===== src/rtl/scie_fir_multich.sv =====
// scie_fir_multich: multi-channel FIR custom-instruction unit for the Rocket
// custom-instruction path. One shared coefficient bank and NCH delay lines.
// A single multiplier is time-shared across taps, one tap per cycle.
module scie_fir_multich #(
    parameter int XLEN  = 32,
    parameter int NTAPS = 5,
    parameter int NCH   = 4,
    parameter int ACC_W = 2*XLEN + $clog2(NTAPS)
) (
    input  logic            clock,
    input  logic            reset,
    input  logic            io_valid,
    input  logic [31:0]     io_insn,
    input  logic [XLEN-1:0] io_rs1,
    input  logic [XLEN-1:0] io_rs2,
    output logic            io_ready,
    output logic [XLEN-1:0] io_rd,
    output logic            io_busy
);

    localparam int SH_W = $clog2(ACC_W);
    localparam int K_W  = $clog2(NTAPS);
    localparam int CH_W = (NCH > 1) ? $clog2(NCH) : 1;

    localparam logic [6:0] OP_CFG   = 7'h0B;
    localparam logic [6:0] OP_PUSH  = 7'h2B;
    localparam logic [6:0] OP_READ  = 7'h5B;
    localparam logic [6:0] OP_CLEAR = 7'h7B;

    localparam logic [2:0] F3_SETCOEF = 3'd0;
    localparam logic [2:0] F3_CONFIG  = 3'd1;

    typedef enum logic [1:0] {
        S_IDLE,
        S_RUN,
        S_WRITE
    } state_t;

    state_t state;
    state_t next_state;

    // Architectural state
    logic [XLEN-1:0]  coef   [NTAPS];
    logic [XLEN-1:0]  line   [NCH][NTAPS];
    logic [XLEN-1:0]  result [NCH];
    logic [SH_W-1:0]  shift_amt;
    logic             sat_en;

    // MAC datapath state
    logic [ACC_W-1:0] acc;
    logic [K_W-1:0]   k;
    logic [CH_W-1:0]  ch_sel;

    // Decode
    logic [6:0]       opcode;
    logic [2:0]       funct3;
    logic             accept;
    logic             tap_ok;
    logic             ch_ok;
    logic             do_setcoef;
    logic             do_config;
    logic             do_push;
    logic             do_read;
    logic             do_clear;
    logic [K_W-1:0]   tap_idx;
    logic [CH_W-1:0]  ch_idx;
    logic             last_tap;

    // Datapath combinational values
    logic [XLEN-1:0]   coef_k;
    logic [XLEN-1:0]   samp_k;
    logic [2*XLEN-1:0] prod;
    logic [ACC_W-1:0]  acc_sum;
    logic [ACC_W-1:0]  shifted;
    logic [XLEN-1:0]   wb_val;
    logic [XLEN-1:0]   read_val;

    logic              unused_insn_bits;

    assign unused_insn_bits = ^{io_insn[31:15], io_insn[11:7]};

    assign opcode  = io_insn[6:0];
    assign funct3  = io_insn[14:12];
    assign io_ready = !io_busy;
    assign accept  = io_valid && io_ready;

    assign tap_ok  = (io_rs2 < XLEN'(NTAPS));
    assign ch_ok   = (io_rs2 < XLEN'(NCH));
    assign tap_idx = io_rs2[K_W-1:0];
    assign ch_idx  = io_rs2[CH_W-1:0];
    assign last_tap = (k == K_W'(NTAPS - 1));

    // Instruction decode; unknown encodings fall through with no effect
    always_comb begin
        do_setcoef = 1'b0;
        do_config  = 1'b0;
        do_push    = 1'b0;
        do_read    = 1'b0;
        do_clear   = 1'b0;
        if (accept) begin
            case (opcode)
                OP_CFG: begin
                    do_setcoef = (funct3 == F3_SETCOEF) && tap_ok;
                    do_config  = (funct3 == F3_CONFIG);
                end
                OP_PUSH:  do_push  = ch_ok;
                OP_READ:  do_read  = 1'b1;
                OP_CLEAR: do_clear = 1'b1;
                default:  ;
            endcase
        end
    end

    // MAC state register
    always_ff @(posedge clock) begin
        if (reset) begin
            state <= S_IDLE;
        end else begin
            state <= next_state;
        end
    end

    // MAC next-state and busy output
    always_comb begin
        next_state = state;
        io_busy    = 1'b0;
        case (state)
            S_IDLE: begin
                if (do_push) begin
                    next_state = S_RUN;
                end
            end
            S_RUN: begin
                io_busy = 1'b1;
                if (last_tap) begin
                    next_state = S_WRITE;
                end
            end
            S_WRITE: begin
                io_busy    = 1'b1;
                next_state = S_IDLE;
            end
            default: next_state = S_IDLE;
        endcase
    end

    // Tap product, accumulation, and result formatting (shift then saturate or truncate)
    always_comb begin
        coef_k  = coef[k];
        samp_k  = line[ch_sel][k];
        prod    = (2*XLEN)'(coef_k) * (2*XLEN)'(samp_k);
        acc_sum = acc + ACC_W'(prod);
        shifted = acc >> shift_amt;
        if (sat_en && (|shifted[ACC_W-1:XLEN])) begin
            wb_val = '1;
        end else begin
            wb_val = shifted[XLEN-1:0];
        end
        read_val = ch_ok ? result[ch_idx] : '0;
    end

    // Architectural state, MAC datapath and result register updates
    always_ff @(posedge clock) begin
        if (reset) begin
            for (int unsigned t = 0; t < NTAPS; t++) begin
                coef[t] <= '0;
            end
            for (int unsigned c = 0; c < NCH; c++) begin
                result[c] <= '0;
                for (int unsigned t = 0; t < NTAPS; t++) begin
                    line[c][t] <= '0;
                end
            end
            shift_amt <= '0;
            sat_en    <= 1'b0;
            acc       <= '0;
            k         <= '0;
            ch_sel    <= '0;
            io_rd     <= '0;
        end else begin
            if (do_setcoef) begin
                coef[tap_idx] <= io_rs1;
            end
            if (do_config) begin
                shift_amt <= io_rs1[SH_W-1:0];
                sat_en    <= io_rs1[8];
            end
            if (do_clear) begin
                for (int unsigned c = 0; c < NCH; c++) begin
                    result[c] <= '0;
                    for (int unsigned t = 0; t < NTAPS; t++) begin
                        line[c][t] <= '0;
                    end
                end
            end
            if (do_push) begin
                line[ch_idx][0] <= io_rs1;
                for (int unsigned t = 1; t < NTAPS; t++) begin
                    line[ch_idx][t] <= line[ch_idx][t-1];
                end
                acc    <= '0;
                k      <= '0;
                ch_sel <= ch_idx;
            end
            if (state == S_RUN) begin
                acc <= acc_sum;
                if (!last_tap) begin
                    k <= k + 1'b1;
                end
            end
            if (state == S_WRITE) begin
                result[ch_sel] <= wb_val;
            end
            if (do_read) begin
                io_rd <= read_val;
            end
        end
    end

endmodule

===== config.mk =====
export PLATFORM = asap7
export DESIGN_NAME = scie_fir_multich
export DESIGN_NICKNAME = d
export VERILOG_FILES = /design/src/rtl/scie_fir_multich.sv
export SDC_FILE = /design/constraint.sdc
export NUM_CORES = 2
export LEC_CHECK = 0
export ABC_AREA = 1
export BUFFER_PORTS_ARGS = -buffer_cell BUFx4_ASAP7_75t_R
export CAP_MARGIN = 40
export CORE_ASPECT_RATIO = 1.25
export CORE_UTILIZATION = 41
export CORNER = TC
export DETAILED_ROUTE_END_ITERATION = 10
export GPL_TIMING_DRIVEN = 1
export RECOVER_POWER = 100
export SETUP_SLACK_MARGIN = 40.0
export SLEW_MARGIN = 15
export SYNTH_ARGS = -nofsm -noshare
export SYNTH_HDL_FRONTEND = slang
export SYNTH_SLANG_ARGS = --single-unit

===== constraint.sdc =====
# times in ps, capacitances in fF
create_clock -name clock -period 2780 [get_ports clock]
set_input_delay 139 -clock clock [delete_from_list [all_inputs] [get_ports clock]]
set_output_delay 139 -clock clock [all_outputs]
set_load 1 [all_outputs]

===== asap7_excerpts/config.mk =====
# From asap7/config.mk (excerpt)
# A value set with ?= is a default, which the design's own settings replace.
export DONT_USE_CELLS          = *x1p*_ASAP7* *xp*_ASAP7*
export DONT_USE_CELLS          += SDF* ICG*
export IO_PLACER_H             ?= M4
export IO_PLACER_V             ?= M5
export PLACE_DENSITY ?= 0.60
export MIN_ROUTING_LAYER       ?= M2
export MIN_CLK_ROUTING_LAYER   ?= M4
export MAX_ROUTING_LAYER       ?= M7

===== asap7_excerpts/tech.lef =====
# From asap7/lef/asap7_tech_1x_201209.lef (excerpt)
LAYER M2
  TYPE ROUTING ;
  DIRECTION HORIZONTAL ;
  WIDTH 0.018 ;
  PITCH 0.045 0.036 ;
END M2
LAYER M3
  TYPE ROUTING ;
  DIRECTION VERTICAL ;
  PITCH 0.036 ;
  WIDTH 0.018 ;
END M3
LAYER M4
  TYPE ROUTING ;
  DIRECTION HORIZONTAL ;
  PITCH 0.048 ;
  WIDTH 0.024 ;
END M4
LAYER M5
  TYPE ROUTING ;
  DIRECTION VERTICAL ;
  PITCH 0.048 ;
  WIDTH 0.024 ;
END M5
LAYER M6
  TYPE ROUTING ;
  DIRECTION HORIZONTAL ;
  PITCH 0.064 ;
  WIDTH 0.032 ;
END M6
LAYER M7
  TYPE ROUTING ;
  DIRECTION VERTICAL ;
  PITCH 0.064 ;
  WIDTH 0.032 ;
  TYPE ROUTING ;
  DIRECTION VERTICAL ;
END M7
# From asap7/lef/asap7sc7p5t_28_R_1x_220121a.lef (excerpt)
SITE asap7sc7p5t
  CLASS CORE ;
  SIZE 0.054 BY 0.270 ;
END asap7sc7p5t

===== asap7_excerpts/setRC.tcl =====
# From asap7/setRC.tcl (excerpt)
# Resistance in kohm and capacitance in fF, per um of wire. Final timing uses extracted values instead.
set_layer_rc -layer M2 -resistance 4.62311E-02 -capacitance 1.84542E-01
set_layer_rc -layer M3 -resistance 3.63251E-02 -capacitance 1.53955E-01
set_layer_rc -layer M4 -resistance 2.03083E-02 -capacitance 1.89434E-01
set_layer_rc -layer M5 -resistance 1.93005E-02 -capacitance 1.71593E-01
set_layer_rc -layer M6 -resistance 1.18619E-02 -capacitance 1.76146E-01
set_layer_rc -layer M7 -resistance 1.25311E-02 -capacitance 1.47030E-01
set_wire_rc -signal -resistance 3.23151E-02 -capacitance 1.73323E-01
set_wire_rc -clock -resistance 5.13971E-02 -capacitance 1.44549E-01

===== asap7_excerpts/cells.lib =====
/* Parts of the Liberty data used for synthesis and timing (excerpt, values as in the source).
   Cells: for some kinds of gate, the type with the most instances after synthesis. Some cells of
   the worst setup path after synthesis are included. Delay tables are given for some arcs of that
   path, cut to the rows and columns near its slews and loads. Of an arc's conditions, only those
   that set its delay on the path are kept. The other tables are samples, cut to their first index
   points. Units and nominal conditions, the same in each file, are given once. Everything else is
   left out. */
/* asap7/lib/NLDM/asap7sc7p5t_AO_RVT_TT_nldm_211120.lib.gz */
library (asap7sc7p5t_AO_RVT_TT_nldm_211120) {
  delay_model : table_lookup;
  capacitive_load_unit (1,ff);
  leakage_power_unit : "1pW";
  time_unit : "1ps";
  voltage_unit : "1V";
  nom_temperature : 25;
  nom_voltage : 0.7;
  operating_conditions (PVT_0P7V_25C) {
    process : 1;
    temperature : 25;
    voltage : 0.7;
  }
  lu_table_template (delay_template_7x7_x1) {
    variable_1 : input_net_transition;
    variable_2 : total_output_net_capacitance;
  }
  cell (AO21x1_ASAP7_75t_R) {
    area : 0.08748;
    leakage_power () {
      value : 121.333;
    }
    pin (Y) {
      direction : output;
      function : "(A1 * A2) + (B)";
    }
    pin (A1) {
      direction : input;
      capacitance : 0.556025;
      rise_capacitance : 0.556025;
      fall_capacitance : 0.547479;
    }
    pin (A2) {
      direction : input;
      capacitance : 0.57002;
      rise_capacitance : 0.57002;
      fall_capacitance : 0.56961;
    }
    pin (B) {
      direction : input;
      capacitance : 0.570737;
      rise_capacitance : 0.56451;
      fall_capacitance : 0.570737;
    }
  }
  cell (AOI21x1_ASAP7_75t_R) {
    area : 0.11664;
    pin (Y) {
      direction : output;
      function : "(!A1 * !B) + (!A2 * !B)";
      timing () {
        related_pin : "A2";
        timing_sense : negative_unate;
        timing_type : combinational;
        cell_rise (delay_template_7x7_x1) {
          index_1 ("5, 10, 20, 40");
          index_2 ("0.36, 0.72");
          values ( \
            "8.81627, 10.2534", \
            "10.205, 11.6247", \
            "12.4691, 14.1163", \
            "15.6743, 17.6764" \
          );
        }
      }
    }
    pin (A1) {
      direction : input;
      capacitance : 1.11252;
      rise_capacitance : 1.09883;
      fall_capacitance : 1.11252;
    }
    pin (A2) {
      direction : input;
      capacitance : 0.963289;
      rise_capacitance : 0.963289;
      fall_capacitance : 0.962465;
    }
    pin (B) {
      direction : input;
      capacitance : 1.13437;
      rise_capacitance : 1.13437;
      fall_capacitance : 1.1324;
    }
  }
}
/* asap7/lib/NLDM/asap7sc7p5t_INVBUF_RVT_TT_nldm_220122.lib.gz */
library (asap7sc7p5t_INVBUF_RVT_TT_nldm_211120) {
  lu_table_template (delay_template_7x7_x1) {
    variable_1 : input_net_transition;
    variable_2 : total_output_net_capacitance;
  }
  cell (BUFx2_ASAP7_75t_R) {
    area : 0.0729;
    pin (Y) {
      direction : output;
      function : "A";
      timing () {
        related_pin : "A";
        timing_sense : positive_unate;
        timing_type : combinational;
        cell_fall (delay_template_7x7_x1) {
          index_1 ("5, 10, 20, 40");
          index_2 ("2.88, 5.76");
          values ( \
            "21.5177, 26.7805", \
            "23.2247, 28.4881", \
            "26.8191, 32.0155", \
            "33.4216, 38.7057" \
          );
        }
      }
    }
    pin (A) {
      direction : input;
      capacitance : 0.534279;
      rise_capacitance : 0.534279;
      fall_capacitance : 0.53423;
    }
  }
  cell (BUFx6f_ASAP7_75t_R) {
    area : 0.1458;
    pin (Y) {
      direction : output;
      function : "A";
      timing () {
        related_pin : "A";
        timing_sense : positive_unate;
        timing_type : combinational;
        cell_rise (delay_template_7x7_x1) {
          index_1 ("20, 40");
          index_2 ("2.88, 5.76, 11.52");
          values ( \
            "19.7255, 22.1322, 26.3731", \
            "24.7103, 27.1907, 31.4782" \
          );
        }
      }
    }
    pin (A) {
      direction : input;
      capacitance : 1.20287;
      rise_capacitance : 1.20169;
      fall_capacitance : 1.20287;
    }
  }
  cell (INVx1_ASAP7_75t_R) {
    area : 0.04374;
    leakage_power () {
      value : 51.1588;
    }
    pin (Y) {
      direction : output;
      function : "!A";
    }
    pin (A) {
      direction : input;
      capacitance : 0.619928;
      rise_capacitance : 0.619928;
      fall_capacitance : 0.619647;
    }
  }
  cell (INVx2_ASAP7_75t_R) {
    area : 0.05832;
    pin (Y) {
      direction : output;
      function : "!A";
      timing () {
        related_pin : "A";
        timing_sense : negative_unate;
        timing_type : combinational;
        cell_fall (delay_template_7x7_x1) {
          index_1 ("5, 10, 20, 40");
          index_2 ("1.44, 2.88");
          values ( \
            "5.72438, 8.12161", \
            "7.30973, 9.83937", \
            "9.59509, 12.9774", \
            "12.5998, 17.2747" \
          );
        }
      }
    }
    pin (A) {
      direction : input;
      capacitance : 1.19281;
      rise_capacitance : 1.19281;
      fall_capacitance : 1.19161;
    }
  }
}
/* asap7/lib/NLDM/asap7sc7p5t_OA_RVT_TT_nldm_211120.lib.gz */
library (asap7sc7p5t_OA_RVT_TT_nldm_211120) {
  lu_table_template (delay_template_7x7_x1) {
    variable_1 : input_net_transition;
    variable_2 : total_output_net_capacitance;
  }
  cell (OA22x2_ASAP7_75t_R) {
    area : 0.1458;
    pin (Y) {
      direction : output;
      function : "(A1 * B1) + (A1 * B2) + (A2 * B1) + (A2 * B2)";
      timing () {
        related_pin : "A1";
        timing_sense : positive_unate;
        timing_type : combinational;
        when : "(!A2 * B1 * !B2)";
        cell_fall (delay_template_7x7_x1) {
          index_1 ("5, 10");
          index_2 ("1.44, 2.88");
          values ( \
            "24.8423, 28.495", \
            "26.0751, 29.7235" \
          );
        }
      }
    }
    pin (A1) {
      direction : input;
      capacitance : 0.547235;
      rise_capacitance : 0.540577;
      fall_capacitance : 0.547235;
    }
    pin (A2) {
      direction : input;
      capacitance : 0.585863;
      rise_capacitance : 0.585863;
      fall_capacitance : 0.585277;
    }
    pin (B1) {
      direction : input;
      capacitance : 0.500152;
      rise_capacitance : 0.500072;
      fall_capacitance : 0.500152;
    }
    pin (B2) {
      direction : input;
      capacitance : 0.554659;
      rise_capacitance : 0.554659;
      fall_capacitance : 0.547861;
    }
  }
}
/* asap7/lib/NLDM/asap7sc7p5t_SEQ_RVT_TT_nldm_220123.lib */
library (asap7sc7p5t_SEQ_RVT_TT_nldm_220123) {
  lu_table_template (delay_template_7x7) {
    variable_1 : input_net_transition;
    variable_2 : total_output_net_capacitance;
  }
  power_lut_template (passive_power_template_7x1) {
    variable_1 : input_transition_time;
  }
  cell (DFFHQNx1_ASAP7_75t_R) {
    area : 0.2916;
    leakage_power () {
      value : 229.737;
    }
    pin (QN) {
      direction : output;
      function : "IQN";
      timing () {
        related_pin : "CLK";
        timing_sense : non_unate;
        timing_type : rising_edge;
        cell_rise (delay_template_7x7) {
          index_1 ("5, 10");
          index_2 ("0.72, 1.44");
          values ( \
            "46.8856, 51.7585", \
            "48.6113, 53.4897" \
          );
        }
      }
    }
    pin (CLK) {
      direction : input;
      capacitance : 0.474736;
      rise_capacitance : 0.474467;
      fall_capacitance : 0.474736;
      internal_power () {
        when : "(!D * !QN)";
        fall_power (passive_power_template_7x1) {
          index_1 ("5, 10, 20");
          values ( \
            "0.573837, 0.570405, 0.564506" \
          );
        }
      }
    }
    pin (D) {
      direction : input;
      capacitance : 0.558822;
      rise_capacitance : 0.558822;
      fall_capacitance : 0.555706;
    }
    ff (IQN,IQNN) {
      clocked_on : "CLK";
      next_state : "!D";
    }
  }
}
/* asap7/lib/NLDM/asap7sc7p5t_SIMPLE_RVT_TT_nldm_211120.lib.gz */
library (asap7sc7p5t_SIMPLE_RVT_TT_nldm_211120) {
  lu_table_template (delay_template_7x7_x1) {
    variable_1 : input_net_transition;
    variable_2 : total_output_net_capacitance;
  }
  cell (AND3x1_ASAP7_75t_R) {
    area : 0.08748;
    pin (Y) {
      direction : output;
      function : "(A * B * C)";
      timing () {
        related_pin : "A";
        timing_sense : positive_unate;
        timing_type : combinational;
        cell_fall (delay_template_7x7_x1) {
          index_1 ("20, 40");
          index_2 ("1.44, 2.88, 5.76");
          values ( \
            "21.6271, 26.5199, 35.9318", \
            "26.3348, 31.3535, 40.8428" \
          );
        }
      }
    }
    pin (A) {
      direction : input;
      capacitance : 0.589755;
      rise_capacitance : 0.589102;
      fall_capacitance : 0.589755;
    }
    pin (B) {
      direction : input;
      capacitance : 0.553015;
      rise_capacitance : 0.553015;
      fall_capacitance : 0.541101;
    }
    pin (C) {
      direction : input;
      capacitance : 0.55229;
      rise_capacitance : 0.55229;
      fall_capacitance : 0.539277;
    }
  }
  cell (FAx1_ASAP7_75t_R) {
    area : 0.20412;
    leakage_power () {
      value : 212.189;
    }
    pin (CON) {
      direction : output;
      function : "(!A * !B) + (!A * !CI) + (!B * !CI)";
    }
    pin (SN) {
      direction : output;
      function : "(A * B * !CI) + (A * !B * CI) + (!A * B * CI) + (!A * !B * !CI)";
    }
    pin (A) {
      direction : input;
      capacitance : 1.82696;
      rise_capacitance : 1.82329;
      fall_capacitance : 1.82696;
    }
    pin (B) {
      direction : input;
      capacitance : 1.99671;
      rise_capacitance : 1.99586;
      fall_capacitance : 1.99671;
    }
    pin (CI) {
      direction : input;
      capacitance : 1.49446;
      rise_capacitance : 1.4923;
      fall_capacitance : 1.49446;
    }
  }
  cell (NOR2x1_ASAP7_75t_R) {
    area : 0.08748;
    leakage_power () {
      value : 82.0628;
    }
    pin (Y) {
      direction : output;
      function : "(!A * !B)";
    }
    pin (A) {
      direction : input;
      capacitance : 1.00136;
      rise_capacitance : 0.963743;
      fall_capacitance : 1.00136;
    }
    pin (B) {
      direction : input;
      capacitance : 1.01718;
      rise_capacitance : 1.01718;
      fall_capacitance : 1.01471;
    }
  }
}

=== The excerpt's cells in the synthesized netlist ===
{| class="wikitable"
|+ Cells by type
! cell !! number !! area of all instances (sq um)
|-
| INVx1 || 2,447 || 107.032
|-
| AO21x1 || 1,629 || 142.505
|-
| NOR2x1 || 1,155 || 101.039
|-
| DFFHQNx1 || 1,044 || 304.430
|-
| FAx1 || 934 || 190.648
|-
| BUFx2 || 721 || 52.561
|-
| AOI21x1 || 183 || 21.345
|-
| AND3x1 || 110 || 9.623
|-
| OA22x2 || 60 || 8.748
|-
| INVx2 || 7 || 0.408
|-
| BUFx6f || 6 || 0.875
|-
| other types (32) || 2,508 || 299.911
|-
| all cells || 10,804 || 1,239.125
|}

=== Worst setup path after synthesis, arc by arc ===
No wires, ideal clock.

* Path type: register -> register
* Launch clock arrival: 0.0 ps

{| class="wikitable"
|+ Arc by arc
! cell !! pins !! edge in and out !! input slew (ps) !! fanout !! load (fF) !! cell delay (ps) !! output arrival (ps)
|-
| DFFHQNx1 || CLK to QN || rise to rise || 0.0 || 1 || 1.20 || 48.4 || 48.4
|-
| BUFx6f || A to Y || rise to rise || 22.5 || 9 || 5.67 || 22.7 || 71.1
|-
| INVx2 || A to Y || rise to fall || 12.9 || 4 || 2.33 || 9.7 || 80.8
|-
| BUFx2 || A to Y || fall to fall || 10.7 || 10 || 5.59 || 28.4 || 109.2
|-
| BUFx2 || A to Y || fall to fall || 23.1 || 10 || 5.59 || 32.7 || 141.9
|-
| BUFx2 || A to Y || fall to fall || 23.3 || 10 || 5.52 || 32.7 || 174.6
|-
| BUFx2 || A to Y || fall to fall || 23.0 || 10 || 5.42 || 32.4 || 207.0
|-
| BUFx2 || A to Y || fall to fall || 22.7 || 10 || 5.51 || 32.5 || 239.5
|-
| BUFx2 || A to Y || fall to fall || 23.0 || 10 || 5.47 || 32.5 || 272.0
|-
| BUFx2 || A to Y || fall to fall || 22.9 || 10 || 5.51 || 32.5 || 304.5
|-
| BUFx2 || A to Y || fall to fall || 23.0 || 10 || 5.62 || 32.8 || 337.3
|-
| BUFx2 || A to Y || fall to fall || 23.4 || 10 || 5.65 || 32.9 || 370.2
|-
| (+23 left out) || n/a || n/a || n/a || n/a || n/a || n/a || n/a
|-
| AND2x2 || B to Y || fall to fall || 15.2 || 2 || 1.14 || 21.9 || 1,185.3
|-
| OA22x2 || A1 to Y || fall to fall || 9.1 || 3 || 1.71 || 26.5 || 1,211.8
|-
| AO21x1 || A1 to Y || fall to fall || 12.9 || 4 || 2.61 || 29.4 || 1,241.3
|-
| AO21x1 || A1 to Y || fall to fall || 21.9 || 3 || 2.46 || 31.7 || 1,273.0
|-
| AO21x1 || A1 to Y || fall to fall || 21.1 || 4 || 2.66 || 32.2 || 1,305.3
|-
| AND3x1 || A to Y || fall to fall || 22.3 || 3 || 2.09 || 24.4 || 1,329.6
|-
| AO21x1 || A1 to Y || fall to fall || 17.1 || 3 || 2.35 || 29.8 || 1,359.5
|-
| AO21x1 || A1 to Y || fall to fall || 20.3 || 3 || 2.09 || 29.9 || 1,389.4
|-
| AO21x1 || A1 to Y || fall to fall || 18.7 || 2 || 1.55 || 27.4 || 1,416.9
|-
| AOI21x1 || A2 to Y || fall to rise || 15.2 || 1 || 0.57 || 12.3 || 1,429.2
|-
| OA21x2 || B to Y || rise to rise || 20.3 || 1 || 0.55 || 23.0 || 1,452.2
|-
| OA21x2 || A1 to Y || rise to rise || 9.3 || 1 || 0.56 || 20.1 || 1,472.3
|}

* Arrival time: 1,472.3 ps
* Data required time: 2,762.0 ps
* Setup slack: 1,289.8 ps

==> reports/qor.txt <==
post-synthesis simple-gate area fraction = 14.6%
Seq/Total Area, Yosys = 24.6%
worst IR drop on VDD = 0.709 mV
CP max-delay cell = DFFHQNx1
Final #Nets = 11426
CP max FO = 53
largest net degree at the start of global routing = 117
Cells after Synth = 10804
Initial DRC Count = 2199
CP Capture Type = register
TritonCTS clock tree = done
Compound-Gate Fraction of Synth Area = 28.9%
average wire per standard cell = 3.17 um
largest family of logic cells by synthesized area = compound AO/OA/AOI/OAI gates
post-synthesis async set-or-reset flop share = 0%
Worst EP required = 2864 ps
GRT overflow = 0
post-synthesis adder-cell area fraction = 15.5%
share of layout cells above drive strength 1 = 13.0%
ANT cells = 0
via count = 91151
Skew-Pair Late Insertion Delay = 110 ps
pwr/cell area = 699 mW/mm^2
Clock Tree Root = BUFx16f
placed cells = 10895
Top cell by count, worst path = AO21x1
startpoint types = register
clk_skew = 16.9 ps
dominant synthesized flop cell = DFFHQNx1
clk slew on worst S/H paths = 17 ps
most common cell in the synthesized netlist = INVx1
Post-CTS Resized = 0
Synth warnings = 4
clk sinks = 1044
H-tree depth = 2
CP arrival = 2060 ps
Starting Density = 41.1%
gr usage total = 12.7%
Synth Register Bits = 1044
Synth area leaders = DFFHQNx1 25%, FAx1 15%, AO21x1 12%
Tightest Pin Transition = 472 ps
synth cell count leaders = 2447 x INVx1, 1629 x AO21x1, 1155 x NOR2x1
Max-Cap Viols = 3
syn_nets = 11837
Layout Cells excl Fill = 11007
I/O pin total = 133
Final Critical Period = 1976 ps
total chip power = 0.884 mW
Hold Startpoint = line[1][1]
vias per inst = 8.28
failing checks = capacitance limit, slew limit
IO Port Bufs = 110
xor/xnor share of the synthesized area = 3.39%
Hold WS = 63.8 ps
Die ar. = 0.00325 sq mm
routability congestion estimate = 0.646
vias in the first global route = 84662
Buf+Inv Stages, Crit Path = 9
relative slew slack = -47.6%
antenna viol nets, final = 0
period utilization = 71.1%
max-slew violations = 253
Final Util = 42.0%
Clock Tree Buf Depth = 3
Post-CTS Setup Bufs = 0
fmax = 506 MHz
hpwl dp = 24500 um
first-pass GRT wire length = 50900 um
worst slack at placement = 1076 ps
final non-filler cell area = 0.00126 sq mm
status = complete, but fails checks
post-synthesis area per instance = 0.115 sq um
Die Width = 51.2 um
leakage power = 1260 nW
cts hold-fix bufs = 0
placed cell areas = 0.00123 sq mm
Worst path top cell family by delay = buffers and inverters
DRT Wirelength = 34900 um
Max stage delay on crit path = 136 ps
post-route setup TNS = 0 ps
DRC viols = 0
Core Footprint = 0.00301 sq mm
drt pass-1 iters = 5
floorplan row count = 227
TritonCTS buffer count = 57
Die Height = 63.5 um
HP Class = reg -> reg
Setup CP Type = reg -> reg
final worst slack = 804 ps
final-report setup violation count = 0
RSZ-0062 raised after global routing = no
Syn-to-layout area delta = 2.03%
Yosys cell types = 43
area share of the largest cell type after synthesis = 24.6%
Hold Vio Cnt, Final = 0
mapped cell area = 0.00124 sq mm
cell taking the most area after synthesis = DFFHQNx1
==> cell type report <==
| class | count | area, sq um |
|---|---|---|
| Clock buffer | 85 | 29.8 |
| Clock inverter | 20 | 3.50 |
| Fill cell | 15047 | 1750 |
| Inverter | 2459 | 108 |
| Multi-Input combinational cell | 6566 | 773 |
| Sequential cell | 1044 | 305 |
| Tap cell | 568 | 16.6 |
| Timing Repair Buffer | 265 | 29.2 |
==> layout by cell type (no fill, tap or decap), drive strengths merged <==
master	count
AOI21	183
AO221	141
OAI22	10
INV	2474
OR5	6
XNOR2	35
OR2	11
AO22	992
OR4	10
NOR3	7
BUF	350
AO21	1629
AND4	5
NAND3	8
OR3	42
DFFHQN	1044
OA21	144
OAI21	74
XOR2	227
AO32	22
AND3	110
OA22	60
NAND2	271
FA	934
AND2	419
OA211	50
AOI211	1
AOI22	5
NOR2	1158
MAJ	9
AND5	2
CKINVDC	5
AOI221	1
==> flip-flops by register name, summed over array words and instances, names as in the netlist, named ones only <==
name	count
line	640
coef	160
result	128
acc	67
io_rd	32
shift_amt	7
k	3
ch_sel	2
state	2
sat_en	1
==> cell families (layout without fill, tap and decap cells) <==
kind of cell	count (synthesis)	after routing
flops	1044	1044
xor+xnor	262	262
buf+inv	3194	2829
compound gates	3312	3312
fa+ha+maj	943	943
simple gates	2049	2049
==> power by group <==
group | total (mW) | switching [mW] | internal (mW)
Clock | 0.416 | 0.171 | 0.244
Sequential | 0.445 | 0.0000477 | 0.445
Combinational | 0.0229 | 0.0176 | 0.00425
==> final timing paths <==
path / to / slack [ps] / depth (start not counted)
min: line[1][1] / 64 / 2
min reg2reg: line[1][1] / 64 / 2
max: acc[59] / 804 / 43
max reg2reg: acc[59] / 804 / 43
==> layer usage <==
layer	wire [um]	track usage, %
M7	48	0.152
M4	3990	2.93
M6	54	0.129
M5	1460	3.29
M3	18200	28.0
M2	11200	27.0
==> worst reg2reg max path: cells and delay by family (launching register included) <==
kind | cells | stage delay [ps]
xor+xnor | 2 | 68
fa+ha+maj | 5 | 333
compound gates | 16 | 428
buf+inv | 9 | 607
flops | 1 | 136
simple gates | 11 | 385
(Power assumes the default switching activity.)
